### src/rtl/i2c_pkg.sv
// Shared types and constants for the I2C target responder.
package i2c_pkg;

    typedef enum logic {
        WRITE = 1'b0,
        READ  = 1'b1
    } i2c_op_t;

    typedef enum logic [2:0] {
        IDLE,
        ADDR,
        ADDR_ACK,
        WDATA,
        WACK,
        RDATA,
        RACK,
        IGNORE
    } i2c_slave_state_t;

    localparam logic I2C_ACK  = 1'b0;
    localparam logic I2C_NACK = 1'b1;

endpackage

### src/rtl/i2c_sync_edge.sv
// Multi-stage synchronizer with a history flop; emits registered rise/fall pulses
// aligned with the updated level.
module i2c_sync_edge #(
    parameter int unsigned SYNC_STAGES = 2,
    parameter logic        RESET_VAL   = 1'b1
) (
    input  logic clk,
    input  logic rst,
    input  logic raw,
    output logic level,
    output logic rise,
    output logic fall
);

    logic [SYNC_STAGES-1:0] sync_q;
    logic                   hist_q;
    logic                   rise_q;
    logic                   fall_q;

    always_ff @(posedge clk or posedge rst) begin
        if (rst) begin
            sync_q <= {SYNC_STAGES{RESET_VAL}};
            hist_q <= RESET_VAL;
            rise_q <= 1'b0;
            fall_q <= 1'b0;
        end else begin
            sync_q <= {sync_q[SYNC_STAGES-2:0], raw};
            hist_q <= sync_q[SYNC_STAGES-1];
            rise_q <= sync_q[SYNC_STAGES-1] & ~hist_q;
            fall_q <= ~sync_q[SYNC_STAGES-1] & hist_q;
        end
    end

    assign level = hist_q;
    assign rise  = rise_q;
    assign fall  = fall_q;

endmodule

### src/rtl/i2c_slave_responder.sv
// I2C target with a fixed address: delivers written bytes on wr_valid and sources
// read bytes through an rd_req/rd_valid handshake. No clock stretching.
module i2c_slave_responder
    import i2c_pkg::*;
#(
    parameter int unsigned                I2C_ADDR_WIDTH = 7,
    parameter int unsigned                I2C_DATA_WIDTH = 8,
    parameter logic [I2C_ADDR_WIDTH-1:0]  SLAVE_ADDR     = 7'h22,
    parameter int unsigned                SYNC_STAGES    = 2
) (
    input  logic                      clk,
    input  logic                      rst,
    input  logic                      scl_i,
    input  logic                      sda_i,
    output logic                      sda_o,
    output logic [I2C_DATA_WIDTH-1:0] wr_data,
    output logic                      wr_valid,
    output logic                      rd_req,
    input  logic [I2C_DATA_WIDTH-1:0] rd_data,
    input  logic                      rd_valid,
    output logic                      start_det,
    output logic                      stop_det,
    output logic                      busy,
    output logic                      rd_underrun
);

    localparam int unsigned SW = (I2C_ADDR_WIDTH + 1 > I2C_DATA_WIDTH) ?
                                 I2C_ADDR_WIDTH + 1 : I2C_DATA_WIDTH;
    localparam int unsigned CW = $clog2(SW + 1);
    localparam int unsigned DW = I2C_DATA_WIDTH;
    localparam logic [CW-1:0] ADDR_BITS = CW'(I2C_ADDR_WIDTH + 1);
    localparam logic [CW-1:0] DATA_BITS = CW'(I2C_DATA_WIDTH);

    logic scl_lvl, scl_rise, scl_fall;
    logic sda_lvl, sda_rise, sda_fall;

    i2c_sync_edge #(.SYNC_STAGES(SYNC_STAGES), .RESET_VAL(1'b1)) u_scl_sync (
        .clk  (clk),
        .rst  (rst),
        .raw  (scl_i),
        .level(scl_lvl),
        .rise (scl_rise),
        .fall (scl_fall)
    );

    i2c_sync_edge #(.SYNC_STAGES(SYNC_STAGES), .RESET_VAL(1'b1)) u_sda_sync (
        .clk  (clk),
        .rst  (rst),
        .raw  (sda_i),
        .level(sda_lvl),
        .rise (sda_rise),
        .fall (sda_fall)
    );

    i2c_slave_state_t state_q, state_d;
    logic [CW-1:0]    bit_cnt_q, bit_cnt_d;
    logic [SW-1:0]    shift_q, shift_d;
    logic [DW-1:0]    tx_q, tx_d;
    i2c_op_t          rw_q, rw_d;
    logic [DW-1:0]    wr_data_q, wr_data_d;
    logic [DW-1:0]    rd_buf_q, rd_buf_d;
    logic             rd_buf_vld_q, rd_buf_vld_d;
    logic             rd_win_q, rd_win_d;
    logic             sda_q, sda_d;
    logic             busy_q, busy_d;
    logic             wr_valid_q, wr_valid_d;
    logic             rd_req_q, rd_req_d;
    logic             start_q, start_d;
    logic             stop_q, stop_d;
    logic             under_q, under_d;

    logic             start_cond, stop_cond;
    logic             rd_capture, open_win, do_load;
    logic [DW-1:0]    load_byte;

    assign start_cond = sda_fall & scl_lvl;
    assign stop_cond  = sda_rise & scl_lvl;
    assign rd_capture = rd_win_q & rd_valid;
    // A same-cycle rd_valid still counts at the load edge.
    assign load_byte  = rd_capture ? rd_data : rd_buf_q;

    always_comb begin
        state_d      = state_q;
        bit_cnt_d    = bit_cnt_q;
        shift_d      = shift_q;
        tx_d         = tx_q;
        rw_d         = rw_q;
        wr_data_d    = wr_data_q;
        rd_buf_d     = rd_buf_q;
        rd_buf_vld_d = rd_buf_vld_q;
        rd_win_d     = rd_win_q;
        sda_d        = sda_q;
        busy_d       = busy_q;
        wr_valid_d   = 1'b0;
        rd_req_d     = 1'b0;
        start_d      = 1'b0;
        stop_d       = 1'b0;
        under_d      = 1'b0;
        open_win     = 1'b0;
        do_load      = 1'b0;

        if (rd_capture) begin
            rd_buf_d     = rd_data;
            rd_buf_vld_d = 1'b1;
        end

        unique case (state_q)
            IDLE, IGNORE: ;
            ADDR: begin
                if (scl_rise && bit_cnt_q < ADDR_BITS) begin
                    shift_d   = {shift_q[SW-2:0], sda_lvl};
                    bit_cnt_d = bit_cnt_q + CW'(1);
                end
                if (scl_fall && bit_cnt_q == ADDR_BITS) begin
                    bit_cnt_d = '0;
                    if (shift_q[I2C_ADDR_WIDTH:1] == SLAVE_ADDR) begin
                        sda_d   = I2C_ACK;
                        rw_d    = i2c_op_t'(shift_q[0]);
                        state_d = ADDR_ACK;
                    end else begin
                        sda_d   = I2C_NACK;
                        state_d = IGNORE;
                    end
                end
            end
            ADDR_ACK: begin
                if (scl_rise && rw_q == READ) open_win = 1'b1;
                if (scl_fall) begin
                    if (rw_q == READ) begin
                        do_load = 1'b1;
                    end else begin
                        sda_d     = I2C_NACK;
                        bit_cnt_d = '0;
                        state_d   = WDATA;
                    end
                end
            end
            WDATA: begin
                if (scl_rise && bit_cnt_q < DATA_BITS) begin
                    shift_d   = {shift_q[SW-2:0], sda_lvl};
                    bit_cnt_d = bit_cnt_q + CW'(1);
                    if (bit_cnt_q == DATA_BITS - CW'(1)) begin
                        wr_data_d  = {shift_q[DW-2:0], sda_lvl};
                        wr_valid_d = 1'b1;
                    end
                end
                if (scl_fall && bit_cnt_q == DATA_BITS) begin
                    sda_d     = I2C_ACK;
                    bit_cnt_d = '0;
                    state_d   = WACK;
                end
            end
            WACK: begin
                if (scl_fall) begin
                    sda_d   = I2C_NACK;
                    state_d = WDATA;
                end
            end
            RDATA: begin
                if (scl_fall) begin
                    if (bit_cnt_q == DATA_BITS) begin
                        sda_d     = I2C_NACK;
                        bit_cnt_d = '0;
                        state_d   = RACK;
                    end else begin
                        sda_d     = tx_q[DW-1];
                        tx_d      = {tx_q[DW-2:0], 1'b1};
                        bit_cnt_d = bit_cnt_q + CW'(1);
                    end
                end
            end
            RACK: begin
                if (scl_rise) begin
                    if (sda_lvl == I2C_ACK) open_win = 1'b1;
                    else state_d = IGNORE;
                end
                if (scl_fall && rd_win_q) do_load = 1'b1;
            end
        endcase

        if (open_win) begin
            rd_req_d     = 1'b1;
            rd_win_d     = 1'b1;
            rd_buf_d     = '1;
            rd_buf_vld_d = 1'b0;
        end

        // First bit leaves on the load edge; the rest shift out of tx.
        if (do_load) begin
            sda_d        = load_byte[DW-1];
            tx_d         = {load_byte[DW-2:0], 1'b1};
            under_d      = ~(rd_capture | rd_buf_vld_q);
            rd_win_d     = 1'b0;
            rd_buf_d     = '1;
            rd_buf_vld_d = 1'b0;
            bit_cnt_d    = CW'(1);
            state_d      = RDATA;
        end

        if (stop_cond) begin
            stop_d       = 1'b1;
            busy_d       = 1'b0;
            sda_d        = I2C_NACK;
            rd_win_d     = 1'b0;
            rd_buf_vld_d = 1'b0;
            under_d      = 1'b0;
            state_d      = IDLE;
        end else if (start_cond) begin
            start_d      = 1'b1;
            busy_d       = 1'b1;
            sda_d        = I2C_NACK;
            rd_win_d     = 1'b0;
            rd_buf_vld_d = 1'b0;
            under_d      = 1'b0;
            bit_cnt_d    = '0;
            state_d      = ADDR;
        end
    end

    always_ff @(posedge clk or posedge rst) begin
        if (rst) begin
            state_q      <= IDLE;
            bit_cnt_q    <= '0;
            shift_q      <= '0;
            tx_q         <= '1;
            rw_q         <= WRITE;
            wr_data_q    <= '0;
            rd_buf_q     <= '1;
            rd_buf_vld_q <= 1'b0;
            rd_win_q     <= 1'b0;
            sda_q        <= 1'b1;
            busy_q       <= 1'b0;
            wr_valid_q   <= 1'b0;
            rd_req_q     <= 1'b0;
            start_q      <= 1'b0;
            stop_q       <= 1'b0;
            under_q      <= 1'b0;
        end else begin
            state_q      <= state_d;
            bit_cnt_q    <= bit_cnt_d;
            shift_q      <= shift_d;
            tx_q         <= tx_d;
            rw_q         <= rw_d;
            wr_data_q    <= wr_data_d;
            rd_buf_q     <= rd_buf_d;
            rd_buf_vld_q <= rd_buf_vld_d;
            rd_win_q     <= rd_win_d;
            sda_q        <= sda_d;
            busy_q       <= busy_d;
            wr_valid_q   <= wr_valid_d;
            rd_req_q     <= rd_req_d;
            start_q      <= start_d;
            stop_q       <= stop_d;
            under_q      <= under_d;
        end
    end

    assign sda_o       = sda_q;
    assign wr_data     = wr_data_q;
    assign wr_valid    = wr_valid_q;
    assign rd_req      = rd_req_q;
    assign start_det   = start_q;
    assign stop_det    = stop_q;
    assign busy        = busy_q;
    assign rd_underrun = under_q;

endmodule

### config.mk
export PLATFORM = ihp-sg13g2
export DESIGN_NAME = i2c_slave_responder
export DESIGN_NICKNAME = d
export VERILOG_FILES = /design/src/rtl/i2c_pkg.sv /design/src/rtl/i2c_sync_edge.sv /design/src/rtl/i2c_slave_responder.sv
export SDC_FILE = /design/constraint.sdc
export NUM_CORES = 1
export LEC_CHECK = 0
export BUFFER_PORTS_ARGS = -buffer_cell sg13g2_buf_4
export CORE_MARGIN = 20
export CORE_UTILIZATION = 52
export DETAILED_ROUTE_END_ITERATION = 12
export MAX_ROUTING_LAYER = Metal4
export PLACE_DENSITY = 0.76
export SLEW_MARGIN = 10
export SYNTH_ARGS = -nofsm -noshare
export SYNTH_HDL_FRONTEND = slang
export SYNTH_SLANG_ARGS = --single-unit
export TNS_END_PERCENT = 10
### constraint.sdc
create_clock -name clk -period 1.43 [get_ports clk]
set_input_delay 0.143 -clock clk [delete_from_list [all_inputs] [get_ports clk]]
set_output_delay 0.143 -clock clk [all_outputs]
set_load 0.05 [all_outputs]
==> reports/metrics.yaml, run 1 <==
crit_type: "reg -> reg"
crit_family: "simple AND/OR/NAND/NOR gates"
wl_per_cell_um: 23.7
violations: "fanout limit"
end_kind: "register"
syn_nets: 273
crit_cells: 7
avgSynthCellArea_um2: 18.3
dr.pass1.iters: 4
cts_resized: 0
holdWs_ns: 0.0508
syn_area_um2: 4750
clock_latency_ns: 0.33
die-area_um2: 18400
die_x_um: 136
pwr_density_cell_nw_per_um2: 912
n_tap_cell: 0
tightest_slew_ns: 0.285
wl_um: 7830
vias: 2018
fin_worst_skew_ns: 0.00285
grtUsageTotal: 0.0894
drive_gt1_frac: 0.161
synth_area_leaders: "dfrbpq_1 (60%), mux2_1 (6.9%), a21oi_1 (5.2%)"
antennaDiodeCount: 0
synth.top_cell.area_share: 0.598
clock-sinks: 58
synth.yosys.warnings: 1
drc_errors: 0
period_share: 0.905
cp_slowest_cell: "dfrbpq_1"
grt_antenna_before_repair: 0
pin_count: 28
drv_fanout: 1
via_per_inst: 6.12
leakage_nw: 222
cts.clk_slew.worst_paths_ns: 0.03
crit_fanout: 8
rsz0062_at_grt: "no"
tns_ns: 0
cts_buffer_depth: 2
setup_ws_ns: 0.137
grt_pass1_wl_um: 12900
num_rows: 24
dpl_worst_slack_ns: 0.173
required_ns: 1.64
cp-start-kind: "register"
design.core.area_um2: 8620
worstRegToRegCells: 7
ant_nets: 0
area_growth_syn_to_layout_pct: 20.7
grt_pass1_vias: 2123
dp_hpwl_um: 5910
cts_tree: "done"
overflow: 0
crit_arrival_ns: 1.51
postCtsSetupRepairBufs: 0
port_buffers: 27
gp_congestion: 0.579
crit_chain: "buf_1 -> nand2_1 -> o21ai_1 -> and3_1 -> a21oi_1 -> a221oi_1 -> mux2_1"
nets: 339
worst_hold_startpoint: "rd_data[0]"
crit_start: "state_q[2]$_DFFE_PP0P_"
drt_iter0_drc: 142
netlist_instances: 260
synth.largest_area_cell: "dfrbpq_1"
ys_ff_latch: 58
drv_slew: 0
cts_root_buffer: "buf_4"
ys_seq_area_frac: 0.598
ctsHtreeMaxLevel: 4
critPathMaxStageDelay_ns: 0.26
timing.fmax_mhz: 773
cts_buffers: 17
synth_cell_type_count: 26
finalSetupViolations: 0
outcome: "finished, violations left"
start_util: 0.551
irDropWorstVdd_mv: 5.74
crit_buf_inv: 1
die_y_um: 136
relSlewSlack: 0.886
hold_violations: 0
hold_depth: 4
min_path_type: "in -> reg"
fin_crit_ns: 1.29
grt_max_degree: 17
rr_startpoint: "state_q[2]$_DFFE_PP0P_"
cap_violations: 0
[power by group]
part | switching [mW] | total (mW) | internal, mW
Clock | 0.465 | 1.32 | 0.853
Sequential | 0.187 | 2.93 | 2.74
Combinational | 0.544 | 0.980 | 0.436
[sequential cells by signal, indices dropped and copies added (netlist names), 2 cells and up]
name / cells
shift_q: 8
state_q: 3
rd_buf_q: 8
u_scl_sync.sync_q: 2
wr_data: 8
tx_q: 7
u_sda_sync.sync_q: 2
bit_cnt_q: 4
[area by class of cell]
cell class / instances / area [um2]
clock inverter: 6 / 32.7
sequential: 58 / 2840
fill: 409 / 2890
inverter: 20 / 111
multi-input combinational: 174 / 1730
clock buffer: 17 / 392
timing repair buffer: 55 / 626
[placed cells by master, fill, tap and decap left out, types with 7 or more instances in the layout]
| cell | n |
|---|---|
| nor2b_1 | 16 |
| nor3_1 | 8 |
| nand2_1 | 25 |
| buf_4 | 29 |
| a22oi_1 | 7 |
| mux2_1 | 18 |
| inv_1 | 25 |
| nand3_1 | 7 |
| o21ai_1 | 22 |
| buf_1 | 22 |
| buf_8 | 16 |
| a21oi_1 | 27 |
| nor2_1 | 24 |
| dfrbpq_1 | 58 |
[worst reg2reg max path, stage by stage, from the launching register on]
cell	delay [ns]
dfrbpq_1	0.26
buf_1	0.19
nand2_1	0.08
o21ai_1	0.06
and3_1	0.24
a21oi_1	0.06
a221oi_1	0.16
mux2_1	0.13
[layer usage]
layer | global-route usage | wire length [um] | part of all wire | vias to the layer above
Metal5 | - | 0 | 0 | -
Metal4 | 0 | 169 | 0.022 | 0
Metal3 | 0.101 | 3330 | 0.43 | 31
Metal2 | 0.164 | 4330 | 0.55 | 909
Metal1 | - | - | - | 1078
[metrics by stage]
step | power, mW | util | area, um2 | std cells
5_1_grt | 5.46 | 0.665 | 5730 | 330
2_1_floorplan | 3.64 | - | 4750 | 260
3_3_place_gp | 3.87 | 0.612 | 5270 | 305
4_1_cts | 5.25 | 0.665 | 5730 | 330
3_5_place_dp | 3.91 | 0.612 | 5270 | 305
6_report | 5.23 | 0.665 | 5730 | 330
[cell families after synthesis]
| logic type | Yosys count | share of synthesized area |
|---|---|---|
| multiplexers | 18 | 0.0688 |
| buffers and inverters | 28 | 0.0378 |
| flip-flops | 58 | 0.598 |
| AND/OR/NAND/NOR | 95 | 0.170 |
| AO/OA/AOI/OAI | 61 | 0.125 |
[Yosys cell counts (all sizes together)]
cell type   n
nand2b      3
a22oi       7
nand2      25
nand4       2
nor2b      17
and3        2
a21o        1
o21ai      22
nor4        1
a21oi      27
nand3       7
and2        2
inv        20
nor3        9
a221oi      4
nor2       25
dfrbpq     58
buf         8
or2         2
mux2       18
[timing repair]
| action | in CTS | in global routing |
|---|---|---|
| endpoints found under the setup margin | 0 | 0 |
| hold buffers | 2 | 0 |
| hold endpoints to repair | 2 | 0 |
[worst paths after layout]
check / to / slack [ns]
max: sda_o$_DFFE_PP1P_ / 0.14
min: rd_buf_q[0]$_DFF_PP1_ / 0.05
max reg2reg: sda_o$_DFFE_PP1P_ / 0.14
min reg2reg: u_scl_sync.sync_q[1]$_DFF_PP1_ / 0.21
max in group asynchronous: tx_q[3]$_DFFE_PP1P_ / 0.84
min in group asynchronous: sda_o$_DFFE_PP1P_ / 0.15
No activity file was read; power rests on OpenSTA's default activity.
==> run 2, diff against run 1 <==
MAX_ROUTING_LAYER = not set   (was Metal4)
==> run 2 against run 1 <==
Compared with the run above: the flow still finishes with violations (fanout limit); setup slack better by 0.0060 ns; final area unchanged; count of clock-buffer cells in the layout unchanged; die area unchanged; critical path type unchanged; non-clock buffer count unchanged; critical endpoint unchanged.
==> reports/metrics.yaml, run 2 (synthesized netlist as in run 1, its figures left out) <==
end_kind: "register"
n_tap_cell: 0  # unchanged
crit_type: "reg -> reg"
worst_hold_startpoint: "rd_data[3]"
dr.pass1.iters: 4  # unchanged
clock_latency_ns: 0.33  # about the same
crit_arrival_ns: 1.50  # about the same
regArea_um2: 2840  # unchanged
tns_ns: 0  # unchanged
r2r_end: "sda_o$_DFFE_PP1P_"
port_buffers: 27  # unchanged
leakage_nw: 222  # unchanged
design.core.area_um2: 8620  # unchanged
fin_worst_skew_ns: 0.00442  # +0.00157 ns
metal3_length_um: 3310  # -0.51%
postCtsSetupRepairBufs: 0  # unchanged
drt_iter0_drc: 116  # -18%
pin_count: 28  # unchanged
nets: 339  # unchanged
setup_ws_ns: 0.143  # +0.00602 ns
relSlewSlack: 0.883  # -0.00343
drive_gt1_frac: 0.161  # unchanged
timing.fmax_mhz: 777  # +0.47%
violations: "fanout limit"
r2r_slack_ns: 0.14  # about the same
drc_errors: 0  # unchanged
wl_metal2_um: 4290  # -0.90%
drv_slew: 0  # unchanged
multiInputGateArea_um2: 1730  # unchanged
hold_violations: 0  # unchanged
antennaDiodeCount: 0  # unchanged
required_ns: 1.64  # about the same
min_path_type: "in -> reg"
worstRegToRegCells: 7  # unchanged
nFillCells: 409  # unchanged
via_per_inst: 6.15  # +0.59%
hold_depth: 4  # unchanged
wl_um: 7820  # -0.10%
rsz0062_at_grt: "no"
cts_root_buffer: "buf_4"
grt_pass1_vias: 2112  # -0.52%
area_growth_syn_to_layout_pct: 20.7  # unchanged
wl_per_cell_um: 23.7  # -0.10%
drv_fanout: 1  # unchanged
wl_metal4_um: 217  # +28%
cts-hold-fix-buffers: 2  # unchanged
cp-start-kind: "register"
finalSetupViolations: 0  # unchanged
outcome: "finished, violations left"
grt_pass1_wl_um: 12800  # -0.44%
cts_tree: "done"
fin_crit_ns: 1.29  # -0.00602 ns
cts.clk_slew.worst_paths_ns: 0.03  # about the same
cts_buffers: 17  # unchanged
pwr_density_cell_nw_per_um2: 912  # about the same
overflow: 0  # unchanged
grt_antenna_before_repair: 0  # unchanged
start_util: 0.551  # unchanged
grtUsageTotal: 0.0639  # -0.0256
layout_common_cells: "dfrbpq_1 (58), buf_4 (29), a21oi_1 (27), inv_1 (25), nand2_1 (25)"
grt_max_degree: 17  # unchanged
cts_resized: 0  # unchanged
die_y_um: 136  # unchanged
rr_startpoint: "state_q[2]$_DFFE_PP0P_"
dp_hpwl_um: 5910  # unchanged
crit_fanout: 8  # unchanged
period_share: 0.900  # -0.00421
ctsHtreeMaxLevel: 4  # unchanged
irDropWorstVdd_mv: 5.74  # about the same
die-area_um2: 18400  # unchanged
cts_buffer_depth: 2  # unchanged
ant_nets: 0  # unchanged
holdPathEnd: "rd_buf_q[3]$_DFF_PP1_"
dpl_worst_slack_ns: 0.173  # unchanged
vias: 2030  # +0.59%
clock-sinks: 58  # unchanged
num_rows: 24  # unchanged
final_common_cell: "dfrbpq_1"
cap_violations: 0  # unchanged
p_total_mw: 5.23  # about the same
gp_congestion: 0.471  # -19%
tightest_slew_ns: 0.294  # +0.00861 ns
die_x_um: 136  # unchanged
## run 2: critical path, stage by stage (launching register included)
cell      delay, ns
dfrbpq_1       0.26
buf_1          0.19
nand2_1        0.08
o21ai_1        0.06
and3_1         0.24
a21oi_1        0.06
a221oi_1       0.16
mux2_1         0.13
## run 2: metal layers
layer   part of all wire  global-route usage
Metal3              0.42              0.0997
Metal4             0.028                   0
Metal2              0.55               0.163
Metal5                 0                   0
## run 2: area by class of cell
class	instances	share of cell area
clock inverters	6	0.00570
multi-input cells	174	0.301
flip-flops and latches	58	0.496
inverters	20	0.0193
repair buffers	55	0.109
clock buffers	17	0.0684
## run 2: worst max path at each step
stage                           start                      to  depth (start not counted)
2_1_floorplan                     rst  bit_cnt_q[0]$_DFF_PP0_                          1
3_3_place_gp   state_q[2]$_DFFE_PP0P_       sda_o$_DFFE_PP1P_                          7
3_5_place_dp   state_q[2]$_DFFE_PP0P_       sda_o$_DFFE_PP1P_                          7
4_1_cts        state_q[2]$_DFFE_PP0P_       sda_o$_DFFE_PP1P_                          7
5_1_grt        state_q[2]$_DFFE_PP0P_       sda_o$_DFFE_PP1P_                          7
6_report       state_q[2]$_DFFE_PP0P_       sda_o$_DFFE_PP1P_                          7
## run 2: power by group
| part | internal, mW | switching [mW] | total, mW |
|---|---|---|---|
| logic | 0.436 | 0.541 | 0.977 |
| registers | 2.74 | 0.189 | 2.93 |
| clock network | 0.853 | 0.466 | 1.32 |
| total | 4.03 | 1.20 | 5.23 |
## run 2: metrics by stage
stage	std cells	hold WS, ns	area [um2]	util
after floorplan	260	0.184	4750	-
after global placement	305	0.190	5270	0.612
after detailed placement	305	0.194	5270	0.612
after CTS	330	0.0423	5730	0.665
after global routing	330	0.0522	5730	0.665
final	330	0.0544	5730	0.665
==> run 3, diff against run 2 <==
CORE_UTILIZATION = 58   (was 52)
PLACE_DENSITY = 0.81   (was 0.76)
clock period = 1.2 ns   (was 1.43 ns; I/O delays follow)
==> run 3 against run 2 <==
Compared with the run above: global-route usage barely moved; via count fell by 0.79%; fmax rose by 13%; register-to-register slack got worse by 0.08 ns; critical path type unchanged; the flow still finishes with violations (fanout limit); utilization rose by 8.6 points; clock skew barely moved; sequential share of layout area fell by 1.3 points; die area fell by 7.3%; critical path depth fell by 1; total power rose by 21%; sequential cell count did not move; non-clock buffer count rose by 15.
==> reports/metrics.yaml, run 3 (synthesized netlist as in run 1, its figures left out) <==
outcome: "finished, violations left"
violations: "fanout limit"
grt_pass1_vias: 2025  # -4.1%
port_buffers: 27  # unchanged
grt_max_degree: 17  # unchanged
cts.clk_slew.worst_paths_ns: 0.03  # about the same
drive_gt1_frac: 0.186  # +0.0249
cp-start-kind: "register"
ant_nets: 0  # unchanged
ctsHtreeMaxLevel: 4  # unchanged
postPlaceCellArea_um2: 5370  # +1.9%
vias: 2014  # -0.79%
clock-sinks: 58  # unchanged
power_frac_comb: 0.204  # +0.017
dp_hpwl_um: 5900  # -0.22%
die_y_um: 130  # -3.7%
final_common_cell: "dfrbpq_1"
hold_violations: 0  # unchanged
pin_count: 28  # unchanged
gp_congestion: 0.518  # +10%
stdcell_count: 345  # +4.5%
die_x_um: 130  # -3.7%
antennaDiodeCount: 0  # unchanged
utilization: 0.751  # +0.0864
p_total_mw: 6.31  # +21%
timing.fmax_mhz: 880  # +13%
overflow: 0  # unchanged
r2r_end: "sda_o$_DFFE_PP1P_"
nets: 354  # +4.4%
drt_iter0_drc: 87  # -25%
crit_fanout: 6  # -2
dr.pass1.iters: 4  # unchanged
design.core.area_um2: 7850  # -9.0%
irDropWorstVdd_mv: 9.43  # +64%
drv_fanout: 1  # unchanged
switching_share: 0.227  # -0.00147
hold_depth: 4  # unchanged
worstRegToRegCells: 6  # -1
rsz0062_at_grt: "no"
holdPathEnd: "rd_buf_q[0]$_DFF_PP1_"
worst_hold_startpoint: "rd_data[0]"
cts_tree: "done"
drv_slew: 0  # unchanged
cts_root_buffer: "buf_4"
clock_latency_ns: 0.32  # about the same
internal-power_mw: 4.88  # +21%
via_per_inst: 5.84  # -5.1%
cap_violations: 0  # unchanged
wl_per_cell_um: 21.9  # -7.6%
pwr_density_cell_nw_per_um2: 1070  # +17%
grt_pass1_wl_um: 12100  # -5.3%
cts_buffers: 17  # unchanged
r2r_slack_ns: 0.06  # -0.08 ns
crit_type: "reg -> reg"
relSlewSlack: 0.908  # +0.0248
p_switching_mw: 1.44  # +20%
min_path_type: "in -> reg"
num_rows: 23  # -4.2%
finalSetupViolations: 0  # unchanged
start_util: 0.605  # +0.0545
end_kind: "register"
period_share: 0.947  # +0.0468
sequentialPowerShare: 0.551  # -0.009
layout_common_cells: "dfrbpq_1 (56), buf_1 (34), buf_4 (30), a21oi_1 (27)"
required_ns: 1.41  # -0.23 ns
dp.cells: 316  # +3.6%
cts_buffer_depth: 2  # unchanged
n_tap_cell: 0  # unchanged
tightest_slew_ns: 0.232  # -0.0623 ns
drc_errors: 0  # unchanged
stdcell_area_um2: 5890  # +2.8%
area_growth_syn_to_layout_pct: 24.1
grt_antenna_before_repair: 0  # unchanged
grtUsageTotal: 0.0638  # -0.000112
leakage_nw: 166  # -25%
clock_power_share: 0.246  # -0.007
fin_worst_skew_ns: 0.00442  # -0.00000197 ns
crit_arrival_ns: 1.35  # -0.15 ns
rr_startpoint: "state_q[0]$_DFFE_PP0P_"
die-area_um2: 17000  # -7.3%
wl_um: 7560  # -3.4%
fin_crit_ns: 1.14  # -0.151 ns
## run 3: area by class of cell
cell class	count	area (um2)
Clock buffer	17	392
Clock inverter	6	32.7
Fill cell	343	1950
Inverter	20	116
Multi-Input combinational cell	174	1750
Sequential cell	58	2840
Timing Repair Buffer	70	760
## run 3: timing repair
action	CTS	global route
resized for setup	1	10
setup endpoints to repair	5	16
endpoints found under the hold margin	2	0
pin swaps	0	2
setup buffers	0	4
hold buffers	2	0
## run 3: power groups by stage
stage / Combinational (mW) / Clock, mW / Sequential (mW)
global placement: 1.18 / 0 / 3.48
detailed placement: 1.22 / 0 / 3.49
CTS: 1.23 / 1.58 / 3.47
floorplan: 0.877 / 0 / 3.46
finish: 1.29 / 1.55 / 3.47
global route: 1.41 / 1.64 / 3.51
## run 3: critical path, stage by stage, from the launching register on
cell      delay (ns)
dfrbpq_1        0.22
buf_1           0.12
nor2_1          0.12
and3_2          0.23
a21oi_1         0.06
a221oi_1        0.16
mux2_1          0.12
## run 3: how the worst max path moves through the flow
| stage | startpoint | cells past startpoint | slack [ns] | endpoint |
|---|---|---|---|---|
| 2_1_floorplan | state_q[0]$_DFFE_PP0P_ | 4 | 0.08 | wr_data[0]$_DFFE_PP0P_ |
| 3_3_place_gp | state_q[0]$_DFFE_PP0P_ | 5 | 0.04 | shift_q[2]$_DFFE_PP0P_ |
| 3_5_place_dp | state_q[0]$_DFFE_PP0P_ | 5 | -0.004 | shift_q[1]$_DFFE_PP0P_ |
| 4_1_cts | state_q[0]$_DFFE_PP0P_ | 5 | 0.04 | shift_q[1]$_DFFE_PP0P_ |
| 5_1_grt | bit_cnt_q[3]$_DFF_PP0_ | 7 | 0.005 | state_q[0]$_DFFE_PP0P_ |
| 6_report | state_q[0]$_DFFE_PP0P_ | 6 | 0.06 | sda_o$_DFFE_PP1P_ |
## run 3: per-stage QoR
stage               setup TNS [ns]  hold WS, ns  setup WS, ns
floorplan                        0        0.171        0.0846
global placement                 0        0.186        0.0444
detailed placement        -0.00442        0.186      -0.00442
CTS                              0       0.0189        0.0357
global route                     0       0.0118       0.00482
finish                           0       0.0269        0.0635
## run 3: routing by layer
metal | vias up | global-route usage | wire length [um]
Metal5 | - | 0 | 0
Metal4 | 0 | 0.00138 | 132
Metal1 | 1102 | - | -
Metal2 | 875 | 0.165 | 4210
Metal3 | 37 | 0.0975 | 3210
